$ cat src/rtl/uart_pkg.sv
// Shared constants and types for the UART receive controller: register map,
// STATUS bit positions, ack handshake states and the reset baud divisor.
package uart_pkg;

  localparam logic [1:0] ADDR_DATA   = 2'd0;
  localparam logic [1:0] ADDR_STATUS = 2'd1;
  localparam logic [1:0] ADDR_DIV_LO = 2'd2;
  localparam logic [1:0] ADDR_DIV_HI = 2'd3;

  localparam int ST_IRQ_EN  = 0;
  localparam int ST_NEMPTY  = 1;
  localparam int ST_FULL    = 2;
  localparam int ST_OVERRUN = 3;

  // 50 MHz / 115200 baud
  localparam logic [11:0] DEFAULT_DIV = 12'd434;

  typedef enum logic [1:0] {
    IDLE,
    ACK,
    DRAIN
  } ack_state_t;

endpackage

$ cat src/rtl/uart_rx_fifo.sv
// Synchronous byte FIFO. A pop on empty is ignored; a push on full only
// lands when a pop in the same cycle frees the head slot.
module uart_rx_fifo #(
  parameter int DEPTH = 8
) (
  input  logic       clk,
  input  logic       rst,
  input  logic       push,
  input  logic       pop,
  input  logic [7:0] din,
  output logic [7:0] dout,
  output logic       full,
  output logic       empty
);

  localparam int AW = $clog2(DEPTH);
  localparam logic [AW:0] FULL_CNT = (AW+1)'(DEPTH);

  logic [7:0]    mem_q [DEPTH];
  logic [AW-1:0] wr_ptr_q, wr_ptr_d;
  logic [AW-1:0] rd_ptr_q, rd_ptr_d;
  logic [AW:0]   count_q, count_d;
  logic          do_push, do_pop;

  assign empty   = (count_q == '0);
  assign full    = (count_q == FULL_CNT);
  assign dout    = mem_q[rd_ptr_q];
  assign do_pop  = pop & ~empty;
  assign do_push = push & (~full | do_pop);

  // Pointers wrap naturally because DEPTH is a power of two.
  always_comb begin
    wr_ptr_d = wr_ptr_q;
    rd_ptr_d = rd_ptr_q;
    count_d  = count_q;
    if (do_push) wr_ptr_d = wr_ptr_q + 1'b1;
    if (do_pop)  rd_ptr_d = rd_ptr_q + 1'b1;
    if (do_push && !do_pop)      count_d = count_q + 1'b1;
    else if (do_pop && !do_push) count_d = count_q - 1'b1;
  end

  always_ff @(posedge clk) begin
    if (rst) begin
      wr_ptr_q <= '0;
      rd_ptr_q <= '0;
      count_q  <= '0;
    end else begin
      wr_ptr_q <= wr_ptr_d;
      rd_ptr_q <= rd_ptr_d;
      count_q  <= count_d;
    end
  end

  always_ff @(posedge clk) begin
    if (do_push) mem_q[wr_ptr_q] <= din;
  end

endmodule

$ cat src/rtl/uart_rx_ctrl.sv
// UART receive controller: acks the receiver core, buffers bytes in a FIFO and
// exposes data/status/divisor registers. Define UART_RX_IRQ_EN to add the irq output.
module uart_rx_ctrl
  import uart_pkg::*;
#(
  parameter int               FIFO_DEPTH  = 8,
  parameter int               DIV_W       = 12,
  parameter logic [DIV_W-1:0] DEFAULT_DIV = uart_pkg::DEFAULT_DIV
) (
  input  logic             clk,
  input  logic             rst,
  input  logic             rx_rdy,
  input  logic [7:0]       rx_data,
  output logic             rx_clr_rdy,
  output logic [DIV_W-1:0] baud_goal,
  input  logic             cs,
  input  logic             wr,
  input  logic             rd,
  input  logic [1:0]       addr,
  input  logic [7:0]       wdata,
  output logic [7:0]       rdata,
  output logic             rd_valid
`ifdef UART_RX_IRQ_EN
  ,
  output logic             irq
`endif
);

  ack_state_t       state_q, state_d;
  logic [DIV_W-1:0] div_q, div_d;
  logic [7:0]       div_lo_q, div_lo_d;
  logic             overrun_q, overrun_d;
  logic [7:0]       rdata_q, rdata_d;
  logic             rd_valid_q, rd_valid_d;
  logic [7:0]       status;
  logic             rd_acc, wr_acc;
  logic             fifo_push, fifo_pop, fifo_full, fifo_empty;
  logic [7:0]       fifo_dout;
`ifdef UART_RX_IRQ_EN
  logic             irq_en_q, irq_en_d;
  logic             irq_q, irq_d;
`endif

  assign rd_acc     = cs & rd;
  assign wr_acc     = cs & wr;
  assign rx_clr_rdy = (state_q == ACK);
  assign baud_goal  = div_q;
  assign rdata      = rdata_q;
  assign rd_valid   = rd_valid_q;

  uart_rx_fifo #(
    .DEPTH (FIFO_DEPTH)
  ) u_fifo (
    .clk   (clk),
    .rst   (rst),
    .push  (fifo_push),
    .pop   (fifo_pop),
    .din   (rx_data),
    .dout  (fifo_dout),
    .full  (fifo_full),
    .empty (fifo_empty)
  );

  // DRAIN holds off until rdy drops so a lingering rdy never pushes twice.
  always_comb begin
    state_d   = state_q;
    fifo_push = 1'b0;
    case (state_q)
      IDLE: begin
        if (rx_rdy) begin
          fifo_push = 1'b1;
          state_d   = ACK;
        end
      end
      ACK:     state_d = DRAIN;
      DRAIN:   if (!rx_rdy) state_d = IDLE;
      default: state_d = IDLE;
    endcase
  end

  always_comb begin
    status              = 8'h00;
    status[ST_NEMPTY]   = ~fifo_empty;
    status[ST_FULL]     = fifo_full;
    status[ST_OVERRUN]  = overrun_q;
`ifdef UART_RX_IRQ_EN
    status[ST_IRQ_EN]   = irq_en_q;
`endif
  end

  always_comb begin
    div_d      = div_q;
    div_lo_d   = div_lo_q;
    overrun_d  = overrun_q;
    rdata_d    = 8'h00;
    rd_valid_d = rd_acc;
    fifo_pop   = 1'b0;
`ifdef UART_RX_IRQ_EN
    irq_en_d   = irq_en_q;
`endif
    if (wr_acc) begin
      case (addr)
        ADDR_DIV_LO: div_lo_d = wdata;
        ADDR_DIV_HI: div_d    = {wdata[DIV_W-9:0], div_lo_q};
`ifdef UART_RX_IRQ_EN
        ADDR_STATUS: irq_en_d = wdata[0];
`endif
        default: ;
      endcase
    end
    if (rd_acc) begin
      case (addr)
        ADDR_DATA: begin
          fifo_pop = 1'b1;
          rdata_d  = fifo_empty ? 8'h00 : fifo_dout;
        end
        ADDR_STATUS: begin
          rdata_d   = status;
          overrun_d = 1'b0;
        end
        default: ;
      endcase
    end
    // A fresh drop wins over a same-cycle clear so the event is never lost.
    if (fifo_push && fifo_full && !fifo_pop) overrun_d = 1'b1;
  end

`ifdef UART_RX_IRQ_EN
  assign irq_d = irq_en_q & (~fifo_empty | overrun_q);
  assign irq   = irq_q;
`endif

  always_ff @(posedge clk) begin
    if (rst) begin
      state_q    <= IDLE;
      div_q      <= DEFAULT_DIV;
      div_lo_q   <= 8'h00;
      overrun_q  <= 1'b0;
      rdata_q    <= 8'h00;
      rd_valid_q <= 1'b0;
`ifdef UART_RX_IRQ_EN
      irq_en_q   <= 1'b0;
      irq_q      <= 1'b0;
`endif
    end else begin
      state_q    <= state_d;
      div_q      <= div_d;
      div_lo_q   <= div_lo_d;
      overrun_q  <= overrun_d;
      rdata_q    <= rdata_d;
      rd_valid_q <= rd_valid_d;
`ifdef UART_RX_IRQ_EN
      irq_en_q   <= irq_en_d;
      irq_q      <= irq_d;
`endif
    end
  end

endmodule

$ cat config.mk
export PLATFORM = asap7
export DESIGN_NAME = uart_rx_ctrl
export DESIGN_NICKNAME = d
export VERILOG_FILES = /design/src/rtl/uart_pkg.sv /design/src/rtl/uart_rx_fifo.sv /design/src/rtl/uart_rx_ctrl.sv
export SDC_FILE = /design/constraint.sdc
export NUM_CORES = 1
export LEC_CHECK = 0
export BUFFER_PORTS_ARGS = -buffer_cell BUFx2_ASAP7_75t_R
export CAP_MARGIN = 20
export CORE_MARGIN = 1.2
export CORE_UTILIZATION = 60
export CORNER = BC
export CTS_CLUSTER_SIZE = 25
export DETAILED_ROUTE_END_ITERATION = 12
export HOLD_SLACK_MARGIN = 12.0
export PLACE_DENSITY = 0.82
export SYNTH_ARGS = -nofsm -noshare
export SYNTH_HDL_FRONTEND = slang
export SYNTH_SLANG_ARGS = --single-unit
$ cat constraint.sdc
# times in ps, capacitances in fF
create_clock -name clk -period 488 [get_ports clk]
set_input_delay 97.6 -clock clk [delete_from_list [all_inputs] [get_ports clk]]
set_output_delay 97.6 -clock clk [all_outputs]
set_load 5 [all_outputs]
### Word level (Yosys, flattened, before mapping)

Memories as Yosys holds them, arrays and structs flattened. A register that Yosys moved wholly into a read port is not among the register bits.
Cells that the tools add are included.

* muxes and demuxes: 18
* bitwise operators: 8
* reduce and logical (&&, ||, !) cells: 18
* add/subtract/negate cells: 4
* eq/ne operators: 8

Operators with widths (count)
* case mux 8 bit (2 select lines): 1
* two-way mux 1 bit: 9
* two-way mux 4 bit: 2
* two-way mux 8 bit: 1
* AND reduction 2 bit: 4
* adder 3 x 1 -> 3 bit (second input constant): 2
* == test 2 bit (second input constant): 3
* two-way mux 3 bit: 2
* case mux 2 bit (3 select lines): 1
* nonzero test 2 bit: 3
* adder 4 x 1 -> 4 bit (second input constant): 1
* bitwise AND 1 bit: 4
* == test 2 x 1 -> 1 bit (second input constant): 2
* == test 4 bit (second input constant): 1
* logical AND 1 bit: 4
* logical NOT 2 bit: 2
* logical NOT 4 bit: 1
* two-way mux 2 bit: 2
* != test 2 bit (second input constant): 2
* subtractor 4 x 1 -> 4 bit (second input constant): 1
* logical NOT 1 bit: 3
* inverter 1 bit: 3
* OR reduction 2 bit: 1
* bitwise OR 1 bit: 1

* RAM bits: 64
* memories: 1
* input bits: 24
* flip-flop bits (word level): 42
* output and inout port bits: 22
* logic and storage cells: 66

Memory list
* u_fifo.mem_q: words 8, width 8, read ports 1, clocked after memory_dff 1, write ports 1, RTL line uart_rx_fifo.sv:19 `logic [7:0] mem_q [DEPTH];`

### Logic depth before layout (Yosys ltp)

Gate-level depths: netlist of run 1.

* word-level depth: 10
* gate-level depth with buffers: 10
* depth with buffers taken out: 8

### Hierarchy

Synthesis of run 1 repeated with hierarchy kept, for this count alone.

* cell total of the unflattened synthesis: 598
* area, all modules: 73.629 um2

Modules (own cells, without submodules)
* uart_rx_fifo: cells an instance 449, instances 1, area an instance 54.690 um2, sequential area each 22.453 um2
* uart_rx_ctrl: cells an instance 149, instances 1, area an instance 18.939 um2, sequential area each 9.331 um2

### Worst setup path before layout of run 1

Ideal clock, no wire load.

* kind: input port to flip-flop
* from: input port addr[1]
* to: register u_fifo.count_q[2]
* setup slack: 195.8 ps
* data required time: 472.9 ps
* buffers on the path: 2
* library setup time: 15.1 ps
* arrival: 277.2 ps
* stages on the path: 10
* cells stage by stage: OR2x6 -> OA211x2 -> BUFx6f -> OR3x1 -> BUFx2 -> FAx1 -> INVx1 -> OR4x1 -> AOI21x1 -> OA21x2

* longest elaborated chain between the ends: 9
* elaborated cells on any way between the ends: 12
* those cells by class: 3 x mux; 3 x bitwise; 6 x reduce/logical

RTL lines
* start, declared: RTL line uart_rx_ctrl.sv:19 `input logic [1:0] addr,`
* logical NOT 2 bit (*): RTL line uart_rx_ctrl.sv:112 `case (addr)`
* two-way mux 1 bit (*): RTL line uart_rx_ctrl.sv:112
* two-way mux 1 bit (*): RTL line uart_rx_ctrl.sv:111 `if (rd_acc) begin`
* bitwise AND 1 bit (*): RTL line uart_rx_fifo.sv:28 `assign do_pop = pop & ~empty;`
* bitwise OR 1 bit: RTL line uart_rx_fifo.sv:29 `assign do_push = push & (~full | do_pop);`
* bitwise AND 1 bit: RTL line uart_rx_fifo.sv:29
* logical NOT 1 bit: RTL line uart_rx_fifo.sv:39 `else if (do_pop && !do_push) count_d = count_q - 1'b1;`
* logical AND 1 bit: RTL line uart_rx_fifo.sv:39
* nonzero test 2 bit (no source line)
* end signal, assigned: RTL line uart_rx_fifo.sv:50 `count_q <= count_d;`
* end, declared: RTL line uart_rx_fifo.sv:22 `logic [AW:0] count_q, count_d;`

Mark *: on every way between the ends. The rest lies on a longest branch, timed or not.
A chain may end at the register's enable or synchronous reset.

### Final worst setup path of run 1

* from: input port addr[0]
* to: memory u_fifo.mem_q[7][7]

* longest elaborated chain between the ends: 8

RTL lines
* logical NOT 2 bit: RTL line uart_rx_ctrl.sv:112
* two-way mux 1 bit: RTL line uart_rx_ctrl.sv:112
* two-way mux 1 bit: RTL line uart_rx_ctrl.sv:111
* bitwise AND 1 bit: RTL line uart_rx_fifo.sv:28
* bitwise OR 1 bit: RTL line uart_rx_fifo.sv:29
* bitwise AND 1 bit: RTL line uart_rx_fifo.sv:29
* two-way mux 1 bit: RTL line uart_rx_fifo.sv:55 `if (do_push) mem_q[wr_ptr_q] <= din;`
* two-way mux 1 bit (implied by the code): RTL line uart_rx_fifo.sv:55
* end, declared: RTL line uart_rx_fifo.sv:19

No other way between the ends.

==> results.sh, run 1 <==
export IMPL_synth_area_per_cell_um2=0.129
export IMPL_grt_pass1_wl_mm=1.99
export IMPL_gp_congestion=0.539
export IMPL_finalSetupViolCount=0
export IMPL_hp_class="flip-flop to flip-flop"
export IMPL_overflow=0
export IMPL_cts_path_max_buffers=2
export IMPL_cp_slowest_cell="OR5x1"
export IMPL_drive_above_1_share_pct=35.8
export IMPL_antenna_diode_count=0
export IMPL_max_stage_delay_ps=82
export IMPL_regToRegEndpoint="u_fifo.mem_q[7][7]"
export IMPL_total_power_uw=851
export IMPL_core_um2=114
export IMPL_fin_util_pct=66.4
export IMPL_start_util_pct=62.5
export IMPL_cts_hold_fix_buffers=0
export IMPL_drv_cap=0
export IMPL_synth_area_um2=71.4
export IMPL_yosysWarnings=1
export IMPL_crit_fanout=17
export IMPL_grt_total_usage_pct=8.48
export IMPL_stdcell_count=656
export IMPL_cts_tree="built"
export IMPL_dp_cells=640
export IMPL_cts_setup_buffers=0
export IMPL_dieArea_um2=177
export IMPL_area_growth_pct=6.31
export IMPL_placed_area_um2=73.5
export IMPL_rsz0062_at_grt="false"
export IMPL_cp_start_kind="primary input"
export IMPL_clk_latency_ps=52
export IMPL_ant_nets=0
export IMPL_r2r_slack_ps=245
export IMPL_multi_input_area_um2=32.9
export IMPL_fin_tns_setup_ps=0
export IMPL_firstDrtPassIters=4
export IMPL_finalCritPeriodShare_pct=55.2
export IMPL_slew_headroom_pct=58.5
export IMPL_rr_startpoint="u_fifo.count_q[0]"
export IMPL_grt_max_degree=37
export IMPL_final_area_um2=75.9
export IMPL_path_class="primary input to flip-flop"
export IMPL_crit_end="u_fifo.mem_q[7][7]"
export IMPL_status="completed"
export IMPL_routedWlPerCell_um=1.84
export IMPL_via_per_inst=6.95
export IMPL_cts_root_buf="BUFx4"
export IMPL_layout_min_cycle_time_ps=269
export IMPL_layout_area_seq_um2=31.8
export IMPL_power_density_nw_per_um2=11200
export IMPL_h_tree_depth=3
export IMPL_setup_slack_ps=219
export IMPL_post_dp_hpwl_um=842
export IMPL_cts_made_buffers=9
export IMPL_synth_seq_cells=109
export IMPL_dr_total_vias=4560
export IMPL_remaining_drc_errors=0
export IMPL_die_h_um=13.3
export IMPL_slew_violations=0
export IMPL_worstPathRequired_ps=530
export IMPL_num_fill_cells=593
export IMPL_p_leak_nw=48.2
export IMPL_clock_sinks=109
export IMPL_worst_slew_pin_slew_ps=133
export IMPL_ys_seq_area_share_pct=44.5
export IMPL_cp_startpoint="addr[0]"
export IMPL_finalHoldWorstSlack_ps=45.9
export IMPL_ff2ff_path_depth=5
export IMPL_cts_resized=0
export IMPL_max_freq_ghz=3.71
export IMPL_drtIter0Drc=70
export IMPL_grt_pass1_vias=4329
export IMPL_synth_cells=552
export IMPL_io_pins=46
export IMPL_clk_pin_slew_ps=24
export IMPL_cp_arrival_ps=311
export IMPL_pre_cts_ws_ps=166
export IMPL_drt_wl_total_mm=1.21
export IMPL_row_count=39
export IMPL_hold_violations=0
export IMPL_vdd_drop_max_mv=4.22
export IMPL_end_kind="flip-flop"
export IMPL_io_buffer_count=45
export IMPL_fin_nets=598
export IMPL_crit_path_cell_trace="BUFx2 > OR2x6 > OA211x2 > OR5x1 > NAND2x1 > OA21x2"
export IMPL_synth_net_count=577
export IMPL_die_x_um=13.3
export IMPL_fin_skew_ps=4.15
export IMPL_synth_cell_types=30
-- layout by cell type, fill, tap and decap left out --
cell type | synthesis | routed
BUFx3 | 6 | 2
OR4x2 | 4 | 4
INVx5 | 0 | 1
CKINVDCx5p33 | 0 | 2
AOI21x1 | 1 | 1
INVx6 | 0 | 2
NOR2x1 | 2 | 2
BUFx24 | 0 | 1
AO33x2 | 1 | 1
AND3x1 | 15 | 15
NAND2x1 | 118 | 118
OR3x4 | 2 | 2
BUFx2 | 22 | 45
XNOR2x2 | 1 | 1
AO32x1 | 2 | 2
FAx1 | 1 | 1
OR3x1 | 22 | 22
BUFx4 | 0 | 9
BUFx4f | 0 | 1
OR2x6 | 1 | 1
AND2x2 | 11 | 11
OR2x2 | 6 | 6
OAI21x1 | 3 | 3
OR4x1 | 2 | 2
OA21x2 | 67 | 67
XOR2x2 | 1 | 1
DFFHQNx1 | 109 | 109
NOR3x1 | 1 | 1
INVx1 | 71 | 71
OA211x2 | 49 | 49
AO21x1 | 15 | 15
OR5x1 | 6 | 6
NAND2x2 | 1 | 1
AND4x1 | 3 | 3
-- power breakdown --
part / internal, mW / leakage, nW / total [mW] / switching, mW
clock: 0.0865 / 1.69 / 0.211 / 0.125
combinational: 0.111 / 30.3 / 0.184 / 0.0723
sequential: 0.415 / 16.2 / 0.456 / 0.0409
-- per-layer routing --
metal  up-vias  GRT usage [%]  wire length (um)
M3         228           16.7               579
M6           0              0                 0
M2        2423           19.3               478
M4          48           2.04               102
M1        1861              -                 -
M5           0           3.31                46
M7           -              0                 0
-- worst min path at each step --
stage,startpoint,end,slack (ps),depth (start not counted)
after floorplan,u_fifo.mem_q[2][3],u_fifo.mem_q[2][3],44,2
after global placement,u_fifo.mem_q[2][3],u_fifo.mem_q[2][3],45,2
after detailed placement,u_fifo.mem_q[2][3],u_fifo.mem_q[2][3],45,2
after CTS,overrun_q,rdata[3],45,2
after global routing,u_fifo.mem_q[3][1],u_fifo.mem_q[3][1],47,2
final,u_fifo.mem_q[2][3],u_fifo.mem_q[2][3],46,2
-- cell type report --
type,count,area share (%)
clock buffers,11,1.94
well taps,78,2.99
inverters,71,4.09
repair buffers,47,4.55
flip-flops and latches,109,41.9
clock inverters,5,1.29
multi-input cells,335,43.3
-- synthesized netlist by cell type (all sizes together) --
cell    number  area (um^2)
DFFHQN     109         31.8
OR4          6        0.671
AO33         1        0.146
AO21        15         1.31
XOR2         1        0.160
AND2        11        0.962
AND4         3        0.306
OAI21        3        0.350
INV         71         3.11
NOR2         2        0.175
OR5          6        0.700
OA21        67         6.84
BUF         37         3.67
AND3        15         1.31
OR2          7        0.700
XNOR2        1        0.160
FA           1        0.204
NAND2      119         10.5
AO32         2        0.233
OA211       49         5.72
OR3         24         2.19
NOR3         1        0.160
AOI21        1        0.117
-- worst max-delay path: cells and delay by family --
kind	cells	cell delay, ps
simple gates	3	130
buf+inv	1	22
compound gates	2	55
-- registers in the layout (all words and copies together), names as in the netlist, named ones only --
register and cells:
state_q 2, u_fifo.wr_ptr_q 3, overrun_q 1, rdata 8, u_fifo.count_q 4, div_lo_q 8, baud_goal 12, rd_valid 1
u_fifo.rd_ptr_q 3, u_fifo.mem_q 64
-- logic make-up after synthesis --
logic type,synth area share (%)
AO/OA/AOI/OAI,20.6
adder cells (fa/ha/maj),0.286
flip-flops,44.5
buffers and inverters,9.49
XOR/XNOR,0.449
AND/OR/NAND/NOR,24.7
No activity file was read; power rests on OpenSTA's default activity.
==> inputs of run 2 (changes only) <==
==> constraint.sdc (replaced) <==
# times in ps, capacitances in fF
create_clock -name clk -period 280 [get_ports clk]
set_input_delay 56 -clock clk [delete_from_list [all_inputs] [get_ports clk]]
set_output_delay 56 -clock clk [all_outputs]
set_load 5 [all_outputs]
==> run 2 against run 1 <==
- sequential cell count unchanged
- final cell count rose by 1.7%
- first-iteration DRC count rose by 64%
- clock skew hardly changed
- critical path type is now flip-flop to flip-flop
- non-clock buffer count is 11 higher
- register-to-register slack got worse by 200 ps
- total power up 83%
- clock power rose by 110%
- sequential power up 74%
- die area stayed put
- combinational power up 76%
==> results.sh, run 2 (synthesis gave the netlist of run 1 again) <==
export IMPL_status="completed"
export IMPL_regToRegEndpoint="u_fifo.count_q[2]"
export IMPL_fin_skew_ps=4.19
export IMPL_post_dp_hpwl_um=836
export IMPL_hp_class="primary input to flip-flop"
export IMPL_cp_arrival_ps=277
export IMPL_m2_length_um=484
export IMPL_largest_reg_flops=64
export IMPL_crit_fanout=5
export IMPL_min_from="rst"
export IMPL_m4_length_um=103
export IMPL_gp_congestion=0.549
export IMPL_finalHoldWorstSlack_ps=22.9
export IMPL_drtIter0Drc=115
export IMPL_rr_startpoint="u_fifo.count_q[0]"
export IMPL_grt_pass1_vias=4333
export IMPL_area_growth_pct=7.88
export IMPL_hold_path_end="rd_valid"
export IMPL_max_stage_delay_ps=49
export IMPL_grt_max_degree=32
export IMPL_worst_slew_pin_slew_ps=132
export IMPL_firstDrtPassIters=4
export IMPL_drive_above_1_share_pct=37.0
export IMPL_start_util_pct=62.5
export IMPL_cts_made_buffers=9
export IMPL_finalCritPeriodShare_pct=83.5
export IMPL_row_count=39
export IMPL_clk_pin_slew_ps=23
export IMPL_antenna_diode_count=0
export IMPL_final_cell_mix="NAND2x1 (118), DFFHQNx1 (109), INVx1 (71), OA21x2 (67), OA211x2 (49)"
export IMPL_dieArea_um2=177
export IMPL_crit_path_cell_trace="AND4x1 > NOR3x1 > OR3x1 > FAx1 > INVx1 > OR4x1 > AOI21x1 > OA21x2"
export IMPL_cts_resized=0
export IMPL_drt_wl_total_mm=1.19
export IMPL_ant_nets=0
export IMPL_ff2ff_path_depth=8
export IMPL_top_register="u_fifo.mem_q"
export IMPL_slew_headroom_pct=58.8
export IMPL_dr_total_vias=4638
export IMPL_overflow=0
export IMPL_p_leak_nw=50.2
export IMPL_grt_pass1_wl_mm=2.00
export IMPL_rsz0062_at_grt="false"
export IMPL_dr_wl_m3_um=549
export IMPL_drv_cap=0
export IMPL_end_kind="flip-flop"
export IMPL_top_layer="M5"
export IMPL_mostFrequentLayoutCell="NAND2x1"
export IMPL_slew_violations=0
export IMPL_remaining_drc_errors=0
export IMPL_clk_latency_ps=51
export IMPL_cts_hold_fix_buffers=0
export IMPL_vdd_drop_max_mv=8.57
export IMPL_holdPathStages=2
export IMPL_grt_total_usage_pct=8.49
export IMPL_path_class="flip-flop to flip-flop"
export IMPL_cts_setup_buffers=0
export IMPL_finalSetupViolCount=0
export IMPL_cp_start_kind="flip-flop"
export IMPL_layout_min_cycle_time_ps=234
export IMPL_fin_tns_setup_ps=0
export IMPL_h_tree_depth=3
export IMPL_cts_path_max_buffers=2
export IMPL_r2r_slack_ps=46
export IMPL_io_buffer_count=45
export IMPL_max_freq_ghz=4.28
export IMPL_io_pins=46
export IMPL_cp_slowest_cell="DFFHQNx1"
export IMPL_cts_root_buf="BUFx4"
export IMPL_core_um2=114
export IMPL_die_h_um=13.3
export IMPL_via_per_inst=6.95
export IMPL_cts_tree="built"
export IMPL_clock_sinks=109
export IMPL_hold_violations=0
export IMPL_routedWlPerCell_um=1.78
export IMPL_worstPathRequired_ps=323
export IMPL_fin_nets=609
export IMPL_power_density_nw_per_um2=20200
export IMPL_die_x_um=13.3
run 2: changes by cell type in the layout (fill, tap and decap cells not counted):
cell	before	now
BUFx3	2	13
BUFx12	0	2
CKINVDCx5p33	2	0
BUFx24	1	2
BUFx4f	1	2
INVx5	1	0
INVx6	2	1
run 2: worst max path at each step:
stage / end / startpoint / slack (ps)
detailed placement: u_fifo.count_q[2] / addr[1] / 31
global route: u_fifo.count_q[2] / u_fifo.count_q[0] / 37
global placement: u_fifo.count_q[2] / addr[1] / 33
CTS: u_fifo.count_q[2] / u_fifo.count_q[0] / 47
floorplan: u_fifo.count_q[2] / addr[1] / 29
finish: u_fifo.count_q[2] / u_fifo.count_q[0] / 46
run 2: critical path, delay by kind of cell (launching register included):
kind / cells / cell delay, ps
buf+inv: 1 / 9
simple gates: 4 / 117
fa+ha+maj: 1 / 25
compound gates: 2 / 25
flops: 1 / 49
run 2: metal layers:
layer	track usage (%)	vias to the layer above
M7	0	-
M3	16.0	252
M1	-	1883
M2	20.1	2451
M5	3.33	0
M6	0	0
M4	2.24	52
run 2: area by class of cell:
type,count,area [um^2]
clock buffer,15,2.49
multi-input combinational,335,32.9
sequential,109,31.8
tap,78,2.27
inverter,71,3.11
clock inverter,1,0.117
timing repair buffer,58,4.42
fill,589,37.2
run 2: power by group:
part | switching [mW] | internal (mW) | total (mW)
Combinational | 0.127 | 0.196 | 0.323
Sequential | 0.0696 | 0.724 | 0.794
Clock | 0.200 | 0.241 | 0.441
run 2: metrics by stage:
step	area, um^2	util [%]	power, mW	worst slack (ps)	instances
floorplan	71.4	-	1.10	29.4	552
CTS	77.1	67.4	1.56	46.7	667
detailed placement	74.5	65.1	1.14	31.2	651
finish	77.1	67.4	1.56	46.3	667
global placement	74.5	65.1	1.13	32.9	651
global route	77.1	67.4	1.60	37.2	667
==> inputs of run 3 (changes only) <==
--- a/config.mk
+++ b/config.mk
@@ -5,15 +5,16 @@
 export SDC_FILE = /design/constraint.sdc
 export NUM_CORES = 1
 export LEC_CHECK = 0
+export ABC_AREA = 1
 export BUFFER_PORTS_ARGS = -buffer_cell BUFx2_ASAP7_75t_R
 export CAP_MARGIN = 20
 export CORE_MARGIN = 1.2
-export CORE_UTILIZATION = 60
+export CORE_UTILIZATION = 54
 export CORNER = BC
 export CTS_CLUSTER_SIZE = 25
 export DETAILED_ROUTE_END_ITERATION = 12
 export HOLD_SLACK_MARGIN = 12.0
-export PLACE_DENSITY = 0.82
+export PLACE_DENSITY = 0.78
 export SYNTH_ARGS = -nofsm -noshare
 export SYNTH_HDL_FRONTEND = slang
 export SYNTH_SLANG_ARGS = --single-unit
==> constraint.sdc (replaced) <==
# times in ps, capacitances in fF
create_clock -name clk -period 210 [get_ports clk]
set_input_delay 42 -clock clk [delete_from_list [all_inputs] [get_ports clk]]
set_output_delay 42 -clock clk [all_outputs]
set_load 5 [all_outputs]
==> run 3 against run 2 <==
- clock power is 21% higher
- cell area rose by 7.5%
- critical path type unchanged
- synthesized cell count rose by 3.6%
- sequential share of layout area shrank 2.9 points
- sequential power increased by 27%
- critical endpoint is now u_fifo.mem_q[7][0]
- die area rose by 11%
- clock skew fell by 0.72 ps
- core utilization fell by 4.2 points
- sequential cell count unchanged
- fmax grew 16%
- global-route usage rose by 0.23 points
- largest power group unchanged
==> results.sh, run 3 <==
export IMPL_gp_congestion=0.542
export IMPL_synth_area_um2=72.7
export IMPL_clk_latency_ps=50
export IMPL_crit_fanout=11
export IMPL_clock_sinks=109
export IMPL_p_sw_uw=558
export IMPL_post_dp_hpwl_um=989
export IMPL_final_area_um2=82.9
export IMPL_synth_cells=572
export IMPL_combPwrFrac_pct=22.2
export IMPL_ys_seq_area_share_pct=43.7
export IMPL_synth_async_reset_ratio_pct=0
export IMPL_remaining_drc_errors=0
export IMPL_die_h_um=14.0
export IMPL_dr_total_vias=4898
export IMPL_path_class="flip-flop to flip-flop"
export IMPL_die_x_um=14.0
export IMPL_end_kind="flip-flop"
export IMPL_hold_violations=0
export IMPL_yosysWarnings=1
export IMPL_synth_seq_cells=109
export IMPL_layout_min_cycle_time_ps=201
export IMPL_firstDrtPassIters=3
export IMPL_gr_usage_m2_pct=19.9
export IMPL_yosysMostFrequentCell="AO21x1"
export IMPL_row_count=42
export IMPL_io_buffer_count=45
export IMPL_routedWlPerCell_um=1.82
export IMPL_worstPathRequired_ps=247
export IMPL_cts_path_max_buffers=2
export IMPL_start_util_pct=55.5
export IMPL_finalSetupViolCount=0
export IMPL_yosysTopAreaCell="DFFHQNx1"
export IMPL_fin_tns_setup_ps=0
export IMPL_synthFlopType="DFFHQNx1"
export IMPL_cp_start_kind="flip-flop"
export IMPL_clk_pin_slew_ps=24
export IMPL_slew_violations=0
export IMPL_via_per_inst=6.69
export IMPL_grt_pass1_vias=4784
export IMPL_power_share_clock_pct=26.9
export IMPL_drt_wl_total_mm=1.33
export IMPL_cts_made_buffers=9
export IMPL_placed_area_um2=79.4
export IMPL_core_um2=131
export IMPL_final_cell_mix="AO21x1 (113), DFFHQNx1 (109), INVx1 (72), OAI21x1 (63), BUFx2 (57)"
export IMPL_worst_slew_pin_slew_ps=97.5
export IMPL_drive_above_1_share_pct=26.9
export IMPL_area_growth_pct=14.0
export IMPL_synth_area_per_cell_um2=0.127
export IMPL_vdd_drop_max_mv=8.81
export IMPL_drtIter0Drc=66
export IMPL_antenna_diode_count=0
export IMPL_cp_arrival_ps=238
export IMPL_pwr_share_seq_pct=50.9
export IMPL_h_tree_depth=3
export IMPL_io_pins=46
export IMPL_synth_common_cells="AO21x1 (113), DFFHQNx1 (109), INVx1 (74)"
export IMPL_grt_pass1_wl_mm=2.22
export IMPL_yosys_top_cells_area="DFFHQNx1 (44%), AO21x1 (14%), OAI21x1 (10%), OA21x2 (5.2%), NAND2x1 (5.1%)"
export IMPL_use_m3_pct=17.6
export IMPL_hp_class="primary input to flip-flop"
export IMPL_power_density_nw_per_um2=23900
export IMPL_finalCritPeriodShare_pct=95.9
export IMPL_grtUsagem4_pct=3.16
export IMPL_drv_cap=0
export IMPL_mostFrequentLayoutCell="AO21x1"
export IMPL_fin_nets=668
export IMPL_overflow=0
export IMPL_cts_root_buf="BUFx4"
export IMPL_fin_util_pct=63.3
export IMPL_synth_cell_types=22
export IMPL_synth_top_area_share_pct=43.7
export IMPL_status="completed"
export IMPL_max_freq_ghz=4.96
export IMPL_grt_total_usage_pct=8.72
export IMPL_largest_reg_flops=64
export IMPL_rsz0062_at_grt="false"
export IMPL_grt_max_degree=34
export IMPL_p_sw_share_pct=28.2
export IMPL_synth_net_count=597
export IMPL_top_register="u_fifo.mem_q"
export IMPL_slew_headroom_pct=69.5
export IMPL_ant_nets=0
export IMPL_fin_skew_ps=3.47
export IMPL_p_leak_nw=52.4
export IMPL_dieArea_um2=196
export IMPL_p_int_mw=1.42
export IMPL_grt_busiest_layer="M2"
export IMPL_cts_tree="built"
export IMPL_num_fill_cells=652
## run 3: timing repair
action                                 in CTS  in global routing
hold buffers                               12                  0
endpoints found under the hold margin      11                  0
gates resized for setup                     0                  2
setup buffers                               0                  2
setup endpoints to repair                   0                 32
## run 3: area by class of cell
| class | count | area (um^2) | area share, % |
|---|---|---|---|
| Clock buffer | 12 | 1.91 | 2.30 |
| Clock inverter | 4 | 0.394 | 0.475 |
| Inverter | 74 | 3.27 | 3.94 |
| Multi-Input combinational cell | 358 | 35.5 | 42.8 |
| Sequential cell | 109 | 31.8 | 38.3 |
| Tap cell | 84 | 2.45 | 2.96 |
| Timing Repair Buffer | 91 | 7.60 | 9.16 |
## run 3: kinds of logic after synthesis
logic type | synth area share [%]
AOI/OAI and AO/OA | 32.6
and+or+nand+nor | 15.7
DFF | 43.7
buffers and inverters | 7.80
adders and majority gates | 0.281
## run 3: per-stage QoR
step / setup slack [ps] / total power [mW] / hold slack (ps) / std cells
after detailed placement: 2.54 / 1.47 / 42.6 / 702
after CTS: 2.05 / 1.98 / 12.9 / 730
after global placement: 5.66 / 1.46 / 42.7 / 702
after global routing: 0.580 / 2.03 / 12.9 / 732
final: 8.54 / 1.98 / 14.0 / 732
after floorplan: 0.296 / 1.41 / 41.6 / 572
## run 3: critical path, stage by stage, from the launching register on
cell and delay (ps):
DFFHQNx1 46, INVx2 13, NAND2x2 11, NOR2x2 11, AOI21x1 16, BUFx6f 19, AND2x6 24, NAND2x2 12
BUFx3 21, OAI21x1 10
## run 3: worst paths after layout
path                      startpoint            endpoint  slack (ps)  depth (start not counted)
setup / recovery   u_fifo.count_q[3]  u_fifo.mem_q[7][0]           9                          9
hold / removal                   rst          state_q[0]          14                          2
setup reg to reg   u_fifo.count_q[3]  u_fifo.mem_q[7][0]           9                          9
hold reg to reg   u_fifo.mem_q[7][7]  u_fifo.mem_q[7][7]          43                          2
## run 3: metal layers
metal / wire length [um] / vias up / share of wire, %
M7: 0 / - / 0
M6: 0 / 0 / 0
M5: 24 / 0 / 1.8
M4: 118 / 20 / 8.9
M3: 664 / 233 / 50
M2: 521 / 2618 / 39
M1: - / 2027 / -
## run 3: power by group through the flow
stage | combinational, mW | sequential (mW) | clock (mW)
after floorplan | 0.374 | 1.03 | 0
after global placement | 0.422 | 1.04 | 0
after detailed placement | 0.429 | 1.04 | 0
after CTS | 0.435 | 1.01 | 0.539
after global routing | 0.459 | 1.02 | 0.558
final | 0.439 | 1.01 | 0.533
